$ cat src/rtl/trap_ctrl.sv
// trap_ctrl: machine-mode trap controller.
// Arbitrates ECALL/EBREAK, prioritised level interrupts and MRET, sequences
// the mepc/mstatus/mcause CSR writes and issues a redirect to EX while
// holding the pipeline.
// Optional build macro: TRAP_VECTORED_EN (vectored mtvec mode for interrupts).
//
// state    | meaning
// ---------+----------------------------------------------
// IDLE     | waiting for an event
// MEPC     | writing mepc with the latched epc
// MSTATUS  | writing mstatus (MPIE := MIE, MIE := 0)
// MCAUSE   | writing mcause with the latched cause
// TRAP_JMP | redirect to the trap vector, ack taken irq
// MRET     | writing mstatus (MIE := MPIE, MPIE := 1)
// MRET_JMP | redirect to mepc
module trap_ctrl #(
    parameter int XLEN           = 64,
    parameter int NUM_IRQ        = 4,
    parameter int IRQ_CAUSE_BASE = 16
) (
    input  logic               clk,
    input  logic               rst,
    input  logic [31:0]        inst_i,
    input  logic [XLEN-1:0]    inst_addr_i,
    input  logic               jump_flag_i,
    input  logic [XLEN-1:0]    jump_addr_i,
    input  logic [NUM_IRQ-1:0] irq_i,
    input  logic [XLEN-1:0]    csr_mtvec,
    input  logic [XLEN-1:0]    csr_mepc,
    input  logic [XLEN-1:0]    csr_mstatus,
    input  logic [NUM_IRQ-1:0] csr_mie,
    output logic               hold_flag_o,
    output logic               we_o,
    output logic [XLEN-1:0]    waddr_o,
    output logic [XLEN-1:0]    data_o,
    output logic               int_assert_o,
    output logic [XLEN-1:0]    int_addr_o,
    output logic [NUM_IRQ-1:0] irq_ack_o
);

    localparam logic [31:0] INST_ECALL  = 32'h0000_0073;
    localparam logic [31:0] INST_EBREAK = 32'h0010_0073;
    localparam logic [31:0] INST_MRET   = 32'h3020_0073;

    typedef enum logic [2:0] {
        ST_IDLE     = 3'd0,
        ST_MEPC     = 3'd1,
        ST_MSTATUS  = 3'd2,
        ST_MCAUSE   = 3'd3,
        ST_TRAP_JMP = 3'd4,
        ST_MRET     = 3'd5,
        ST_MRET_JMP = 3'd6
    } state_t;

    state_t r_state, w_state_nxt;

    logic               w_sync, w_async, w_mret, w_evt, w_irq_hit;
    logic [3:0]         w_irq_idx;
    logic [NUM_IRQ-1:0] w_pend, w_irq_onehot;
    logic [XLEN-1:0]    w_epc_evt, w_cause_evt, w_sync_cause, w_async_cause;
    logic [XLEN-1:0]    w_mst_trap, w_mst_mret, w_trap_base, w_trap_target;

    logic [XLEN-1:0]    r_epc, r_cause;
    logic [NUM_IRQ-1:0] r_ack;

    logic               r_we, w_we_nxt;
    logic [XLEN-1:0]    r_waddr, w_waddr_nxt, r_data, w_data_nxt;
    logic               r_int_assert, w_int_assert_nxt;
    logic [XLEN-1:0]    r_int_addr, w_int_addr_nxt;
    logic [NUM_IRQ-1:0] r_irq_ack, w_irq_ack_nxt;

    assign w_sync  = (inst_i == INST_ECALL) | (inst_i == INST_EBREAK);
    assign w_mret  = (inst_i == INST_MRET);
    assign w_pend  = irq_i & csr_mie;
    assign w_async = csr_mstatus[3] & w_irq_hit;
    assign w_evt   = w_sync | w_async | w_mret;

    // lowest-index pending line wins
    always_comb begin
        w_irq_idx = '0;
        w_irq_hit = 1'b0;
        for (int k = NUM_IRQ - 1; k >= 0; k--) begin
            if (w_pend[k]) begin
                w_irq_idx = k[3:0];
                w_irq_hit = 1'b1;
            end
        end
    end

    assign w_irq_onehot  = NUM_IRQ'(1) << w_irq_idx;
    assign w_sync_cause  = (inst_i == INST_ECALL) ? XLEN'(11) : XLEN'(3);
    assign w_async_cause = {1'b1, (XLEN-1)'(IRQ_CAUSE_BASE) + (XLEN-1)'(w_irq_idx)};
    assign w_cause_evt   = w_sync ? w_sync_cause : w_async_cause;
    assign w_epc_evt     = (w_sync | ~jump_flag_i) ? inst_addr_i : jump_addr_i;

    assign w_mst_trap = {csr_mstatus[XLEN-1:8], csr_mstatus[3], csr_mstatus[6:4],
                         1'b0, csr_mstatus[2:0]};
    assign w_mst_mret = {csr_mstatus[XLEN-1:8], 1'b1, csr_mstatus[6:4],
                         csr_mstatus[7], csr_mstatus[2:0]};

    assign w_trap_base = {csr_mtvec[XLEN-1:2], 2'b00};
`ifdef TRAP_VECTORED_EN
    // async causes carry bit XLEN-1; the low bits are the code used as vector index
    assign w_trap_target = (csr_mtvec[1:0] == 2'b01 && r_cause[XLEN-1])
                         ? w_trap_base + {r_cause[XLEN-3:0], 2'b00}
                         : w_trap_base;
`else
    logic w_unused_mtvec_mode;
    assign w_unused_mtvec_mode = ^csr_mtvec[1:0];
    assign w_trap_target = w_trap_base;
`endif

    assign hold_flag_o = ~rst & ((r_state != ST_IDLE) | w_evt);

    // next state and the registered outputs belonging to that state
    always_comb begin
        w_state_nxt      = ST_IDLE;
        w_we_nxt         = 1'b0;
        w_waddr_nxt      = '0;
        w_data_nxt       = '0;
        w_int_assert_nxt = 1'b0;
        w_int_addr_nxt   = '0;
        w_irq_ack_nxt    = '0;
        case (r_state)
            ST_IDLE: begin
                if (w_sync || w_async) w_state_nxt = ST_MEPC;
                else if (w_mret)       w_state_nxt = ST_MRET;
                else                   w_state_nxt = ST_IDLE;
            end
            ST_MEPC:     w_state_nxt = ST_MSTATUS;
            ST_MSTATUS:  w_state_nxt = ST_MCAUSE;
            ST_MCAUSE:   w_state_nxt = ST_TRAP_JMP;
            ST_MRET:     w_state_nxt = ST_MRET_JMP;
            default:     w_state_nxt = ST_IDLE;
        endcase
        case (w_state_nxt)
            ST_MEPC: begin
                w_we_nxt    = 1'b1;
                w_waddr_nxt = XLEN'(12'h341);
                w_data_nxt  = w_epc_evt;
            end
            ST_MSTATUS: begin
                w_we_nxt    = 1'b1;
                w_waddr_nxt = XLEN'(12'h300);
                w_data_nxt  = w_mst_trap;
            end
            ST_MCAUSE: begin
                w_we_nxt    = 1'b1;
                w_waddr_nxt = XLEN'(12'h342);
                w_data_nxt  = r_cause;
            end
            ST_TRAP_JMP: begin
                w_int_assert_nxt = 1'b1;
                w_int_addr_nxt   = w_trap_target;
                w_irq_ack_nxt    = r_ack;
            end
            ST_MRET: begin
                w_we_nxt    = 1'b1;
                w_waddr_nxt = XLEN'(12'h300);
                w_data_nxt  = w_mst_mret;
            end
            ST_MRET_JMP: begin
                w_int_assert_nxt = 1'b1;
                w_int_addr_nxt   = csr_mepc;
            end
            default: ;
        endcase
    end

    // state register and registered outputs
    always_ff @(posedge clk or posedge rst) begin
        if (rst) begin
            r_state      <= ST_IDLE;
            r_we         <= 1'b0;
            r_waddr      <= '0;
            r_data       <= '0;
            r_int_assert <= 1'b0;
            r_int_addr   <= '0;
            r_irq_ack    <= '0;
        end else begin
            r_state      <= w_state_nxt;
            r_we         <= w_we_nxt;
            r_waddr      <= w_waddr_nxt;
            r_data       <= w_data_nxt;
            r_int_assert <= w_int_assert_nxt;
            r_int_addr   <= w_int_addr_nxt;
            r_irq_ack    <= w_irq_ack_nxt;
        end
    end

    // capture epc, cause and ack mask at the trap event edge
    always_ff @(posedge clk or posedge rst) begin
        if (rst) begin
            r_epc   <= '0;
            r_cause <= '0;
            r_ack   <= '0;
        end else if (r_state == ST_IDLE && (w_sync || w_async)) begin
            r_epc   <= w_epc_evt;
            r_cause <= w_cause_evt;
            r_ack   <= w_sync ? '0 : w_irq_onehot;
        end
    end

    assign we_o         = r_we;
    assign waddr_o      = r_waddr;
    assign data_o       = r_data;
    assign int_assert_o = r_int_assert;
    assign int_addr_o   = r_int_addr;
    assign irq_ack_o    = r_irq_ack;

endmodule
$ cat config.mk
export PLATFORM = asap7
export DESIGN_NAME = trap_ctrl
export DESIGN_NICKNAME = d
export VERILOG_FILES = /design/src/rtl/trap_ctrl.sv
export SDC_FILE = /design/constraint.sdc
export NUM_CORES = 1
export LEC_CHECK = 0
export BUFFER_PORTS_ARGS = -buffer_cell BUFx4_ASAP7_75t_R
export CORE_AREA = 1 1 18.2 18.4
export CORNER = BC
export CTS_CLUSTER_DIAMETER = 10
export CTS_CLUSTER_SIZE = 8
export DETAILED_ROUTE_END_ITERATION = 12
export DIE_AREA = 0 0 19.2 19.4
export PLACE_DENSITY = 0.74
export SLEW_MARGIN = 15
export SYNTH_ARGS = -nofsm -noshare
export SYNTH_HDL_FRONTEND = slang
export SYNTH_SLANG_ARGS = --single-unit
$ cat constraint.sdc
# times in ps, capacitances in fF
create_clock -name clk -period 927 [get_ports clk]
set_input_delay 231.75 -clock clk [delete_from_list [all_inputs] [get_ports clk]]
set_output_delay 231.75 -clock clk [all_outputs]
set_load 2 [all_outputs]
==> reports/qor.txt, run 1 <==
Status - completed
Avg Inst Size Synth - 0.145 um^2
Class of the worst hold path - reg -> reg
Die Ht - 19.4 um
Adder-Cell Fraction of Synth Area - 0%
Register area share after synthesis - 47.4%
Fmax - 1580 MHz
Die area - 372 um^2
Cts repair resizes - 0
Vias - 10234
Pre-antenna DRT Iters - 4
Most Frequent Cell on Critical Path - BUFx4
Finished Cell Area - 178 um^2
Most frequent cells in the layout - BUFx4 (501), INVx1 (150), DFFASRHQNx1 (148), TIEHIx1 (148), AND2x2 (130)
Routed Antenna Nets - 0
Post-Route WL - 3.81 mm
CP required - 695 ps
Unrepaired setup endpoints after global routing - no
Core area - 297 um^2
Rows - 64
Final Hold Viols - 0
Post-synthesis compound-gate area fraction - 25.0%
Die Width - 19.2 um
Total Neg Setup Slack - 0 ps
Routed vias/inst - 6.51
Worst EP arrival - 401 ps
Largest family of logic cells by synthesized area - compound AO/OA/AOI/OAI gates
CP delay by family, top - simple AND/OR/NAND/NOR gates
First-pass GRT wire length - 5.53 mm
Slew Limit Fails - 0
Final hold slack - 39.1 ps
Dpl cell area - 174 um^2
Final Cycle Share - 68.3%
Power per standard cell area - 5960 nW/um^2
Post-CTS setup repair buffer count - 0
Area Overhead vs Synth - 50.9%
LEAKAGE - 0.0942 uW
Final cell count without fillers - 1571
Clock tree buffer depth - 2
I/O Pins - 562
Worst Skew - 3.23 ps
Max Cap Viol - 0
Starting Density - 39.9%
Post-synthesis cell type count - 40
Post-route DRC - 0
Simple-gate area share of the yosys netlist - 14.2%
WL/cell - 2.42 um
Final HPWL DP - 3.01 mm
Crit-path slowest cell - AND3x1
TritonCTS Buffers - 17
Layout Nets - 1794
Setup crit start kind - primary input
Vias in the first global route - 9707
Minimum clock period - 633 ps
Synthesized cell area - 118 um^2
Worst VDD drop - 0.00227 V
Total track usage - 12.1%
Worst Path Max Fanout - 12
Gate Count Post-Synth - 817
XOR/XNOR Fraction of Synth Area - 0%
Commonest non-fill, non-tap cell in the layout - BUFx4
Inst Count DP - 1540
CTS tree - built
Worst skew pair latency - 61 ps
Placer's final routability congestion estimate - 0.628
Crit end category - output port
Pin count of the biggest net entering global routing - 73
CTS Sinks - 148
Reg clk slew, reported paths - 12 ps
Max H-tree Level - 4
Antenna cells - 0
Global route overflow - 0
Worst path bufs/invs - 2
CP cell instances - BUFx4, OR4x1, NOR2x1, AND3x1, OA211x2, OA21x2, BUFx4
Tightest Pin Transition - 232 ps
Slew HR - 27.3%
Final Setup Violations - 0
Input/output buffers - 500
Max incr delay on CP - 50 ps
Yosys reg bits - 148
1st-iter DRT viols - 313
Critical path class - in -> out
Proportion of layout cells with a drive suffix above 1 - 51.8%
Ys Warns - 1
Hold-fix buffers, CTS - 0
CTS root buf - BUFx4
==> cell type report <==
cell class                      instances  area [um^2]
Clock buffer                           21         4.08
Clock inverter                         10        0.860
Fill cell                            1561          118
Inverter                              152         6.69
Multi-Input combinational cell        398         46.3
Sequential cell                       148         56.1
Tap cell                              128         3.73
Tie cell                              207         9.05
Timing Repair Buffer                  507         51.6
==> per-layer routing <==
layer	global-route usage (%)	part of all wire, %	vias up	routed length [um]
M1	-	-	3740	-
M2	22.8	30	5212	1140
M3	21.5	42	1008	1580
M7	0	0	-	0
M4	10.0	20	274	758
M6	0	0	0	0
M5	6.41	8.6	0	327
==> path summary, 6_finish.rpt <==
kind / start / endpoint / slack, ps / cells after the start
max reg2reg: r_state[1] / data_o[7] / 541 / 6
max: inst_i[13] / hold_flag_o / 294 / 7
min reg2reg: r_ack[0] / irq_ack_o[0] / 39 / 1
max in group asynchronous: rst / int_addr_o[24] / 614 / 3
min: r_ack[0] / irq_ack_o[0] / 39 / 1
min in group asynchronous: rst / int_addr_o[17] / 189 / 2
==> cell usage after synthesis <==
master	count	area (um^2)
AO221x1	1	0.146
BUFx3	3	0.262
AO221x2	57	9.14
OA211x2	1	0.117
AO21x2	1	0.102
INVx1	151	6.60
BUFx6f	6	0.875
INVx2	1	0.0583
NOR2x1	6	0.525
AO21x1	14	1.22
OAI21x1	2	0.233
AND3x4	1	0.204
NAND2x2	1	0.146
OR3x2	2	0.204
OR4x2	1	0.117
BUFx2	106	7.73
TIELOx1	1	0.0437
AO222x2	2	0.350
DFFASRHQNx1	148	56.1
AO32x1	3	0.350
OR4x1	4	0.408
OR3x1	5	0.437
BUFx4f	2	0.233
AO211x2	2	0.467
OR5x2	1	0.131
AND3x1	13	1.14
NOR3x2	1	0.292
OA21x2	3	0.306
OAI22x1	2	0.292
AOI22x1	2	0.292
AO22x1	123	16.1
NOR3x1	1	0.160
NAND2x1	3	0.262
NAND3x1	1	0.160
AND2x2	130	11.4
AND4x1	9	0.919
AOI21x1	3	0.350
TIEHIx1	1	0.0437
OR2x2	2	0.175
NOR2x2	1	0.146
==> cells by family (layout without fill, tap and decap cells) <==
family                 Yosys count  count (layout)
buffers and inverters          269             690
AO/OA/AOI/OAI                  216             216
AND/OR/NAND/NOR                182             182
flip-flops                     148             148
other                            2             207
==> flip-flops by register name, indices dropped and copies added (netlist names) <==
name          flops
r_cause           4
int_addr_o       64
waddr_o           4
r_ack             4
int_assert_o      1
irq_ack_o         4
data_o           64
r_state           3
==> power breakdown <==
part | total, uW | internal (uW) | switching, uW | leakage (uW)
combinational | 515 | 296 | 220 | 0.0742
clock | 227 | 129 | 98.5 | 0.00450
sequential | 322 | 296 | 25.9 | 0.0155
total | 1060 | 720 | 344 | 0.0942
==> per-stage QoR <==
step           worst slack, ps  util [%]  power [uW]
6_report                   294      60.2        1060
5_1_grt                    289      60.2        1100
4_1_cts                    294      60.2        1070
3_5_place_dp               295      58.5         843
3_3_place_gp               295      58.5         839
2_1_floorplan             94.8         -         646
No activity file was read; power rests on OpenSTA's default activity.
==> run 2, diff against run 1 <==
- ABC_AREA: default -> 1
- CORE_AREA: 1 1 18.2 18.4 -> 1 1 18.3 18.5
- DIE_AREA: 0 0 19.2 19.4 -> 0 0 19.3 19.5
- clock period: 927 -> 605 ps (I/O delays scaled with it)
==> run 2 against run 1 <==
Clock power increased by 56%. Die area is 1.0% higher. Utilization is 0.88 points higher. Clock skew down 0.30 ps. Synthesized cell count grew 7.2%. Global-route usage down 0.11 points. Combinational power grew 53%. Largest cell class unchanged.
==> reports/qor.txt, run 2 <==
Final Cycle Share - 71.8%
Global route overflow - 0
Switch share - 37.6%
Slew HR - 35.7%
Rows - 64
TritonCTS Buffers - 17
Post-synthesis cell type count - 26
Primary FF master, synth - DFFASRHQNx1
Cts repair resizes - 0
Yosys reg bits - 148
Gate Count Post-Synth - 876
Routed Antenna Nets - 0
Slew Limit Fails - 0
Routed vias/inst - 6.33
Synthesized cell area - 120 um^2
Worst EP arrival - 283 ps
CTS tree - built
Register area share after synthesis - 46.7%
CTS Sinks - 148
I/O Pins - 562
Post-CTS setup repair buffer count - 0
Worst skew pair latency - 62 ps
Clk pwr share - 21.5%
CTS root buf - BUFx4
Commonest non-fill, non-tap cell in the layout - BUFx4
Antenna cells - 0
Worst VDD drop - 0.00291 V
Adder-Cell Fraction of Synth Area - 0%
Sequential share of power - 30.5%
Setup crit start kind - primary input
Avg Inst Size Synth - 0.137 um^2
Utilization after layout - 61.0%
Core area - 298 um^2
Reg clk slew, reported paths - 13 ps
Post-Route WL - 3.78 mm
Proportion of layout cells with a drive suffix above 1 - 38.2%
Hold-fix buffers, CTS - 0
LEAKAGE - 0.0919 uW
Worst Path Max Fanout - 4
R2R cell count - 7
Total Neg Setup Slack - 0 ps
Ys Warns - 1
Post-route DRC - 0
Power per standard cell area - 9040 nW/um^2
XOR/XNOR Fraction of Synth Area - 0%
Class of the worst hold path - reg -> reg
Count leader, synth - INVx1
Final Hold Viols - 0
Area leader, netlist - DFFASRHQNx1
Input/output buffers - 500
Most frequent cells in the layout - BUFx4 (501), INVx1 (174), DFFASRHQNx1 (148), TIEHIx1 (148), OAI21x1 (129)
Starting Density - 40.3%
WL/cell - 2.31 um
Hold depth - 1
Unrepaired setup endpoints after global routing - no
Simple-gate area share of the yosys netlist - 12.7%
Area fraction of the dominant cell type after synthesis - 46.7%
Critical path class - in -> out
Largest family of logic cells by synthesized area - compound AO/OA/AOI/OAI gates
Asr flop ratio synth - 100%
Final HPWL DP - 2.99 mm
P_int - 1020 uW
First-pass GRT wire length - 5.57 mm
Pin count of the biggest net entering global routing - 67
Placer's final routability congestion estimate - 0.592
Total track usage - 12.0%
Clock tree buffer depth - 2
Die area - 376 um^2
Worst Skew - 2.93 ps
Post-synthesis compound-gate area fraction - 26.0%
Die Width - 19.3 um
Max Cap Viol - 0
Vias in the first global route - 9854
Pre-antenna DRT Iters - 4
P_sw - 617 uW
Die Ht - 19.5 um
Fmax - 2300 MHz
Area Overhead vs Synth - 51.3%
Crit end category - output port
Layout Nets - 1858
Ranking of synthesized cells by area - DFFASRHQNx1 (47%), OAI21x1 (13%), NAND2x1 (6.5%)
Max H-tree Level - 4
Final Setup Violations - 0
1st-iter DRT viols - 237
Synth top cells by count - INVx1 (175), DFFASRHQNx1 (148), OAI21x1 (129)
Vias - 10350
Minimum clock period - 434 ps
Comb pwr share - 48.0%
Status - completed
Tightest Pin Transition - 206 ps
CP required - 454 ps
==> run 2: cells by family after synthesis <==
kind of cell | count (synthesis)
AND/OR/NAND/NOR | 164
AO/OA/AOI/OAI | 268
flip-flops | 148
buffers and inverters | 294
other | 2
==> run 2: power by group through the flow <==
stage | clock network (uW) | registers [uW] | logic (uW)
finish | 354 | 500 | 788
global route | 368 | 505 | 825
CTS | 357 | 501 | 787
detailed placement | 0 | 509 | 786
global placement | 0 | 507 | 782
floorplan | 0 | 506 | 477
==> run 2: layout make-up <==
class,count,area (um^2)
fill,1604,116
sequential,148,56.1
timing repair buffer,513,52.3
multi-input combinational,432,46.5
tie,207,9.05
inverter,176,7.74
tap,128,3.73
clock buffer,18,3.54
clock inverter,13,2.62
==> run 2: path summary, 6_finish.rpt <==
check	startpoint	end	slack, ps
max	inst_i[26]	hold_flag_o	171
min reg2reg	r_cause[3]	r_cause[3]	39
max in group asynchronous	rst	data_o[18]	386
max reg2reg	r_state[2]	data_o[8]	322
min	r_cause[3]	r_cause[3]	39
min in group asynchronous	rst	int_addr_o[55]	105
==> run 2: per-layer routing <==
metal  routed length (um)  vias up  track usage [%]
M1                      -     3783                -
M2                   1130     5189             23.4
M3                   1570     1041             21.1
M4                    694      331             8.71
M5                    383        4             7.11
M6                      0        2                0
M7                      0        -                0
==> run 2: metrics by stage <==
step / area [um^2] / hold WS (ps) / instances / worst slack [ps] / power [uW]
6_report: 182 / 38.6 / 1635 / 171 / 1640
5_1_grt: 182 / 40.1 / 1635 / 165 / 1700
4_1_cts: 182 / 38.3 / 1635 / 171 / 1640
3_5_place_dp: 175 / 38.1 / 1604 / 171 / 1290
3_3_place_gp: 175 / 37.8 / 1604 / 171 / 1290
2_1_floorplan: 129 / 36.3 / 1081 / 104 / 983
==> run 2: critical path, cell delays in order <==
cell	delay (ps)
BUFx4	15
NOR2x1	8
NAND2x1	13
NOR2x2	16
NAND3x1	19
OAI21x1	17
OA21x2	21
BUFx4	19
==> run 3, diff against run 2 <==
- ABC_AREA: 1 -> 0
- CORE_AREA: 1 1 18.3 18.5 -> 1 1 18.2 18.4
- DIE_AREA: 0 0 19.3 19.5 -> 0 0 19.2 19.4
- clock period: 605 -> 430 ps (I/O delays scaled with it)
==> run 3 against run 2 <==
Worst hold slack better by 2.1 ps. Critical path depth is 1 lower. Setup slack worse by 110 ps. Combinational power increased by 41%. Total power is 42% higher. Final cell count shrank 3.4%. Cell area decreased by 0.94%. Critical endpoint unchanged.
==> reports/qor.txt, run 3 (synthesis results as in run 1) <==
Status - completed
Core area - 297 um^2
Max incr delay on CP - 48 ps
Clock tree buffer depth - 2
Post-Route WL - 3.83 mm
Die Ht - 19.4 um
Vias in the first global route - 9690
Setup crit start kind - primary input
P_int - 1590 uW
Max Cap Viol - 0
Worst Path Max Fanout - 4
M4 Routed Length - 685 um
Worst Skew - 3.73 ps
LEAKAGE - 0.0955 uW
Unrepaired setup endpoints after global routing - no
Sequential share of power - 29.7%
Switch share - 32.1%
Pin count of the biggest net entering global routing - 89
Die Width - 19.2 um
Power per standard cell area - 13000 nW/um^2
Worst VDD drop - 0.00590 V
Starting Density - 39.9%
Most frequent cells in the layout - BUFx4 (501), INVx1 (150), DFFASRHQNx1 (148), TIEHIx1 (148), AND2x2 (130)
CTS tree - built
Hold-fix buffers, CTS - 0
Layout Nets - 1801
Placer's final routability congestion estimate - 0.592
Die area - 372 um^2
Crit-path slowest cell - OR5x2
P_sw - 751 uW
Critical path class - in -> out
First-pass GRT wire length - 5.60 mm
Multi-input logic area - 46.3 um^2
WL M2 - 1.11 mm
TritonCTS Buffers - 17
Comb pwr share - 47.3%
Tot Pwr - 2340 uW
Commonest non-fill, non-tap cell in the layout - BUFx4
Max H-tree Level - 4
Filler cells - 1565
WL/cell - 2.42 um
Post-CTS setup repair buffer count - 0
Final Cycle Share - 86.9%
CTS Sinks - 148
Crit end category - output port
Slew HR - 49.8%
Minimum clock period - 374 ps
Slew Limit Fails - 0
Final Setup Violations - 0
Final HPWL DP - 3.08 mm
CP required - 323 ps
Clk pwr share - 23.0%
Pre-antenna DRT Iters - 4
Post-route DRC - 0
Utilization after layout - 60.6%
Antenna cells - 0
Vias - 10247
Routed Antenna Nets - 0
Final Hold Viols - 0
CP cell instances - BUFx4, OR4x1, OR5x2, NOR2x2, OA211x2, OA21x2, BUFx4
Fmax - 2680 MHz
FF/Latch Area - 56.1 um^2
Reg clk slew, reported paths - 12 ps
Rows - 64
Proportion of layout cells with a drive suffix above 1 - 52.0%
Global route overflow - 0
Detail Route M3 WL - 1.64 mm
I/O Pins - 562
Total Neg Setup Slack - 0 ps
CTS root buf - BUFx4
Class of the worst hold path - reg -> reg
Worst skew pair latency - 62 ps
1st-iter DRT viols - 333
Area Overhead vs Synth - 52.2%
Cts repair resizes - 0
Most Frequent Cell on Critical Path - BUFx4
Worst EP arrival - 266 ps
Input/output buffers - 500
Tightest Pin Transition - 161 ps
Routed vias/inst - 6.49
Total track usage - 12.3%
run 3: changes by cell type in the layout (fill, tap and decap cells not counted), moves of 24 or more:
cell	change
NOR2x1	-32
AOI21x1	-61
AND2x2	+113
INVx1	-24
AO22x1	+123
NAND2x1	-86
AO32x1	-59
AO221x2	+57
OAI21x1	-127
run 3: metrics by stage:
step	area, um^2	hold WS (ps)	cells	setup WS (ps)
2_1_floorplan	127	38.1	1022	16.1
3_3_place_gp	174	39.6	1547	57.6
3_5_place_dp	174	40.5	1547	57.6
4_1_cts	180	39.9	1579	56.9
5_1_grt	180	41.9	1579	52.2
6_report	180	40.7	1579	56.4
run 3: per-layer routing:
layer	share of wire (%)	GRT usage (%)	up-vias
M7	0	0	-
M6	0	0	0
M5	10	7.51	0
M4	18	9.59	353
M3	43	22.2	967
M2	29	22.0	5173
M1	-	-	3754
run 3: worst paths after layout:
check                           startpoint             end  slack [ps]  cells past startpoint
worst max-delay path            inst_i[27]     hold_flag_o          56                      7
worst min-delay path              r_ack[1]    irq_ack_o[1]          41                      1
worst max register to register  r_state[1]      data_o[54]         144                      6
worst min register to register    r_ack[1]    irq_ack_o[1]          41                      1
max in group asynchronous              rst  int_addr_o[19]         290                      3
min in group asynchronous              rst  int_addr_o[24]          49                      2
run 3: cell type report:
cell class / count / area share (%)
multi-input cells: 398 / 25.7
clock buffers: 24 / 2.66
flip-flops and latches: 148 / 31.2
tie cells: 207 / 5.03
inverters: 152 / 3.72
clock inverters: 8 / 0.510
well taps: 128 / 2.07
repair buffers: 514 / 29.1
run 3: worst max-delay path: cells and delay by family:
family	cells	cell delay, ps
AND/OR/NAND/NOR	3	87
AO/OA/AOI/OAI	2	37
buffers and inverters	2	34
run 3: power by group through the flow:
stage               sequential [uW]  clock [uW]  combinational, uW
floorplan                       698           0                691
global placement                702           0               1100
detailed placement              705           0               1110
CTS                             695         543               1110
global route                    700         559               1150
finish                          694         538               1110
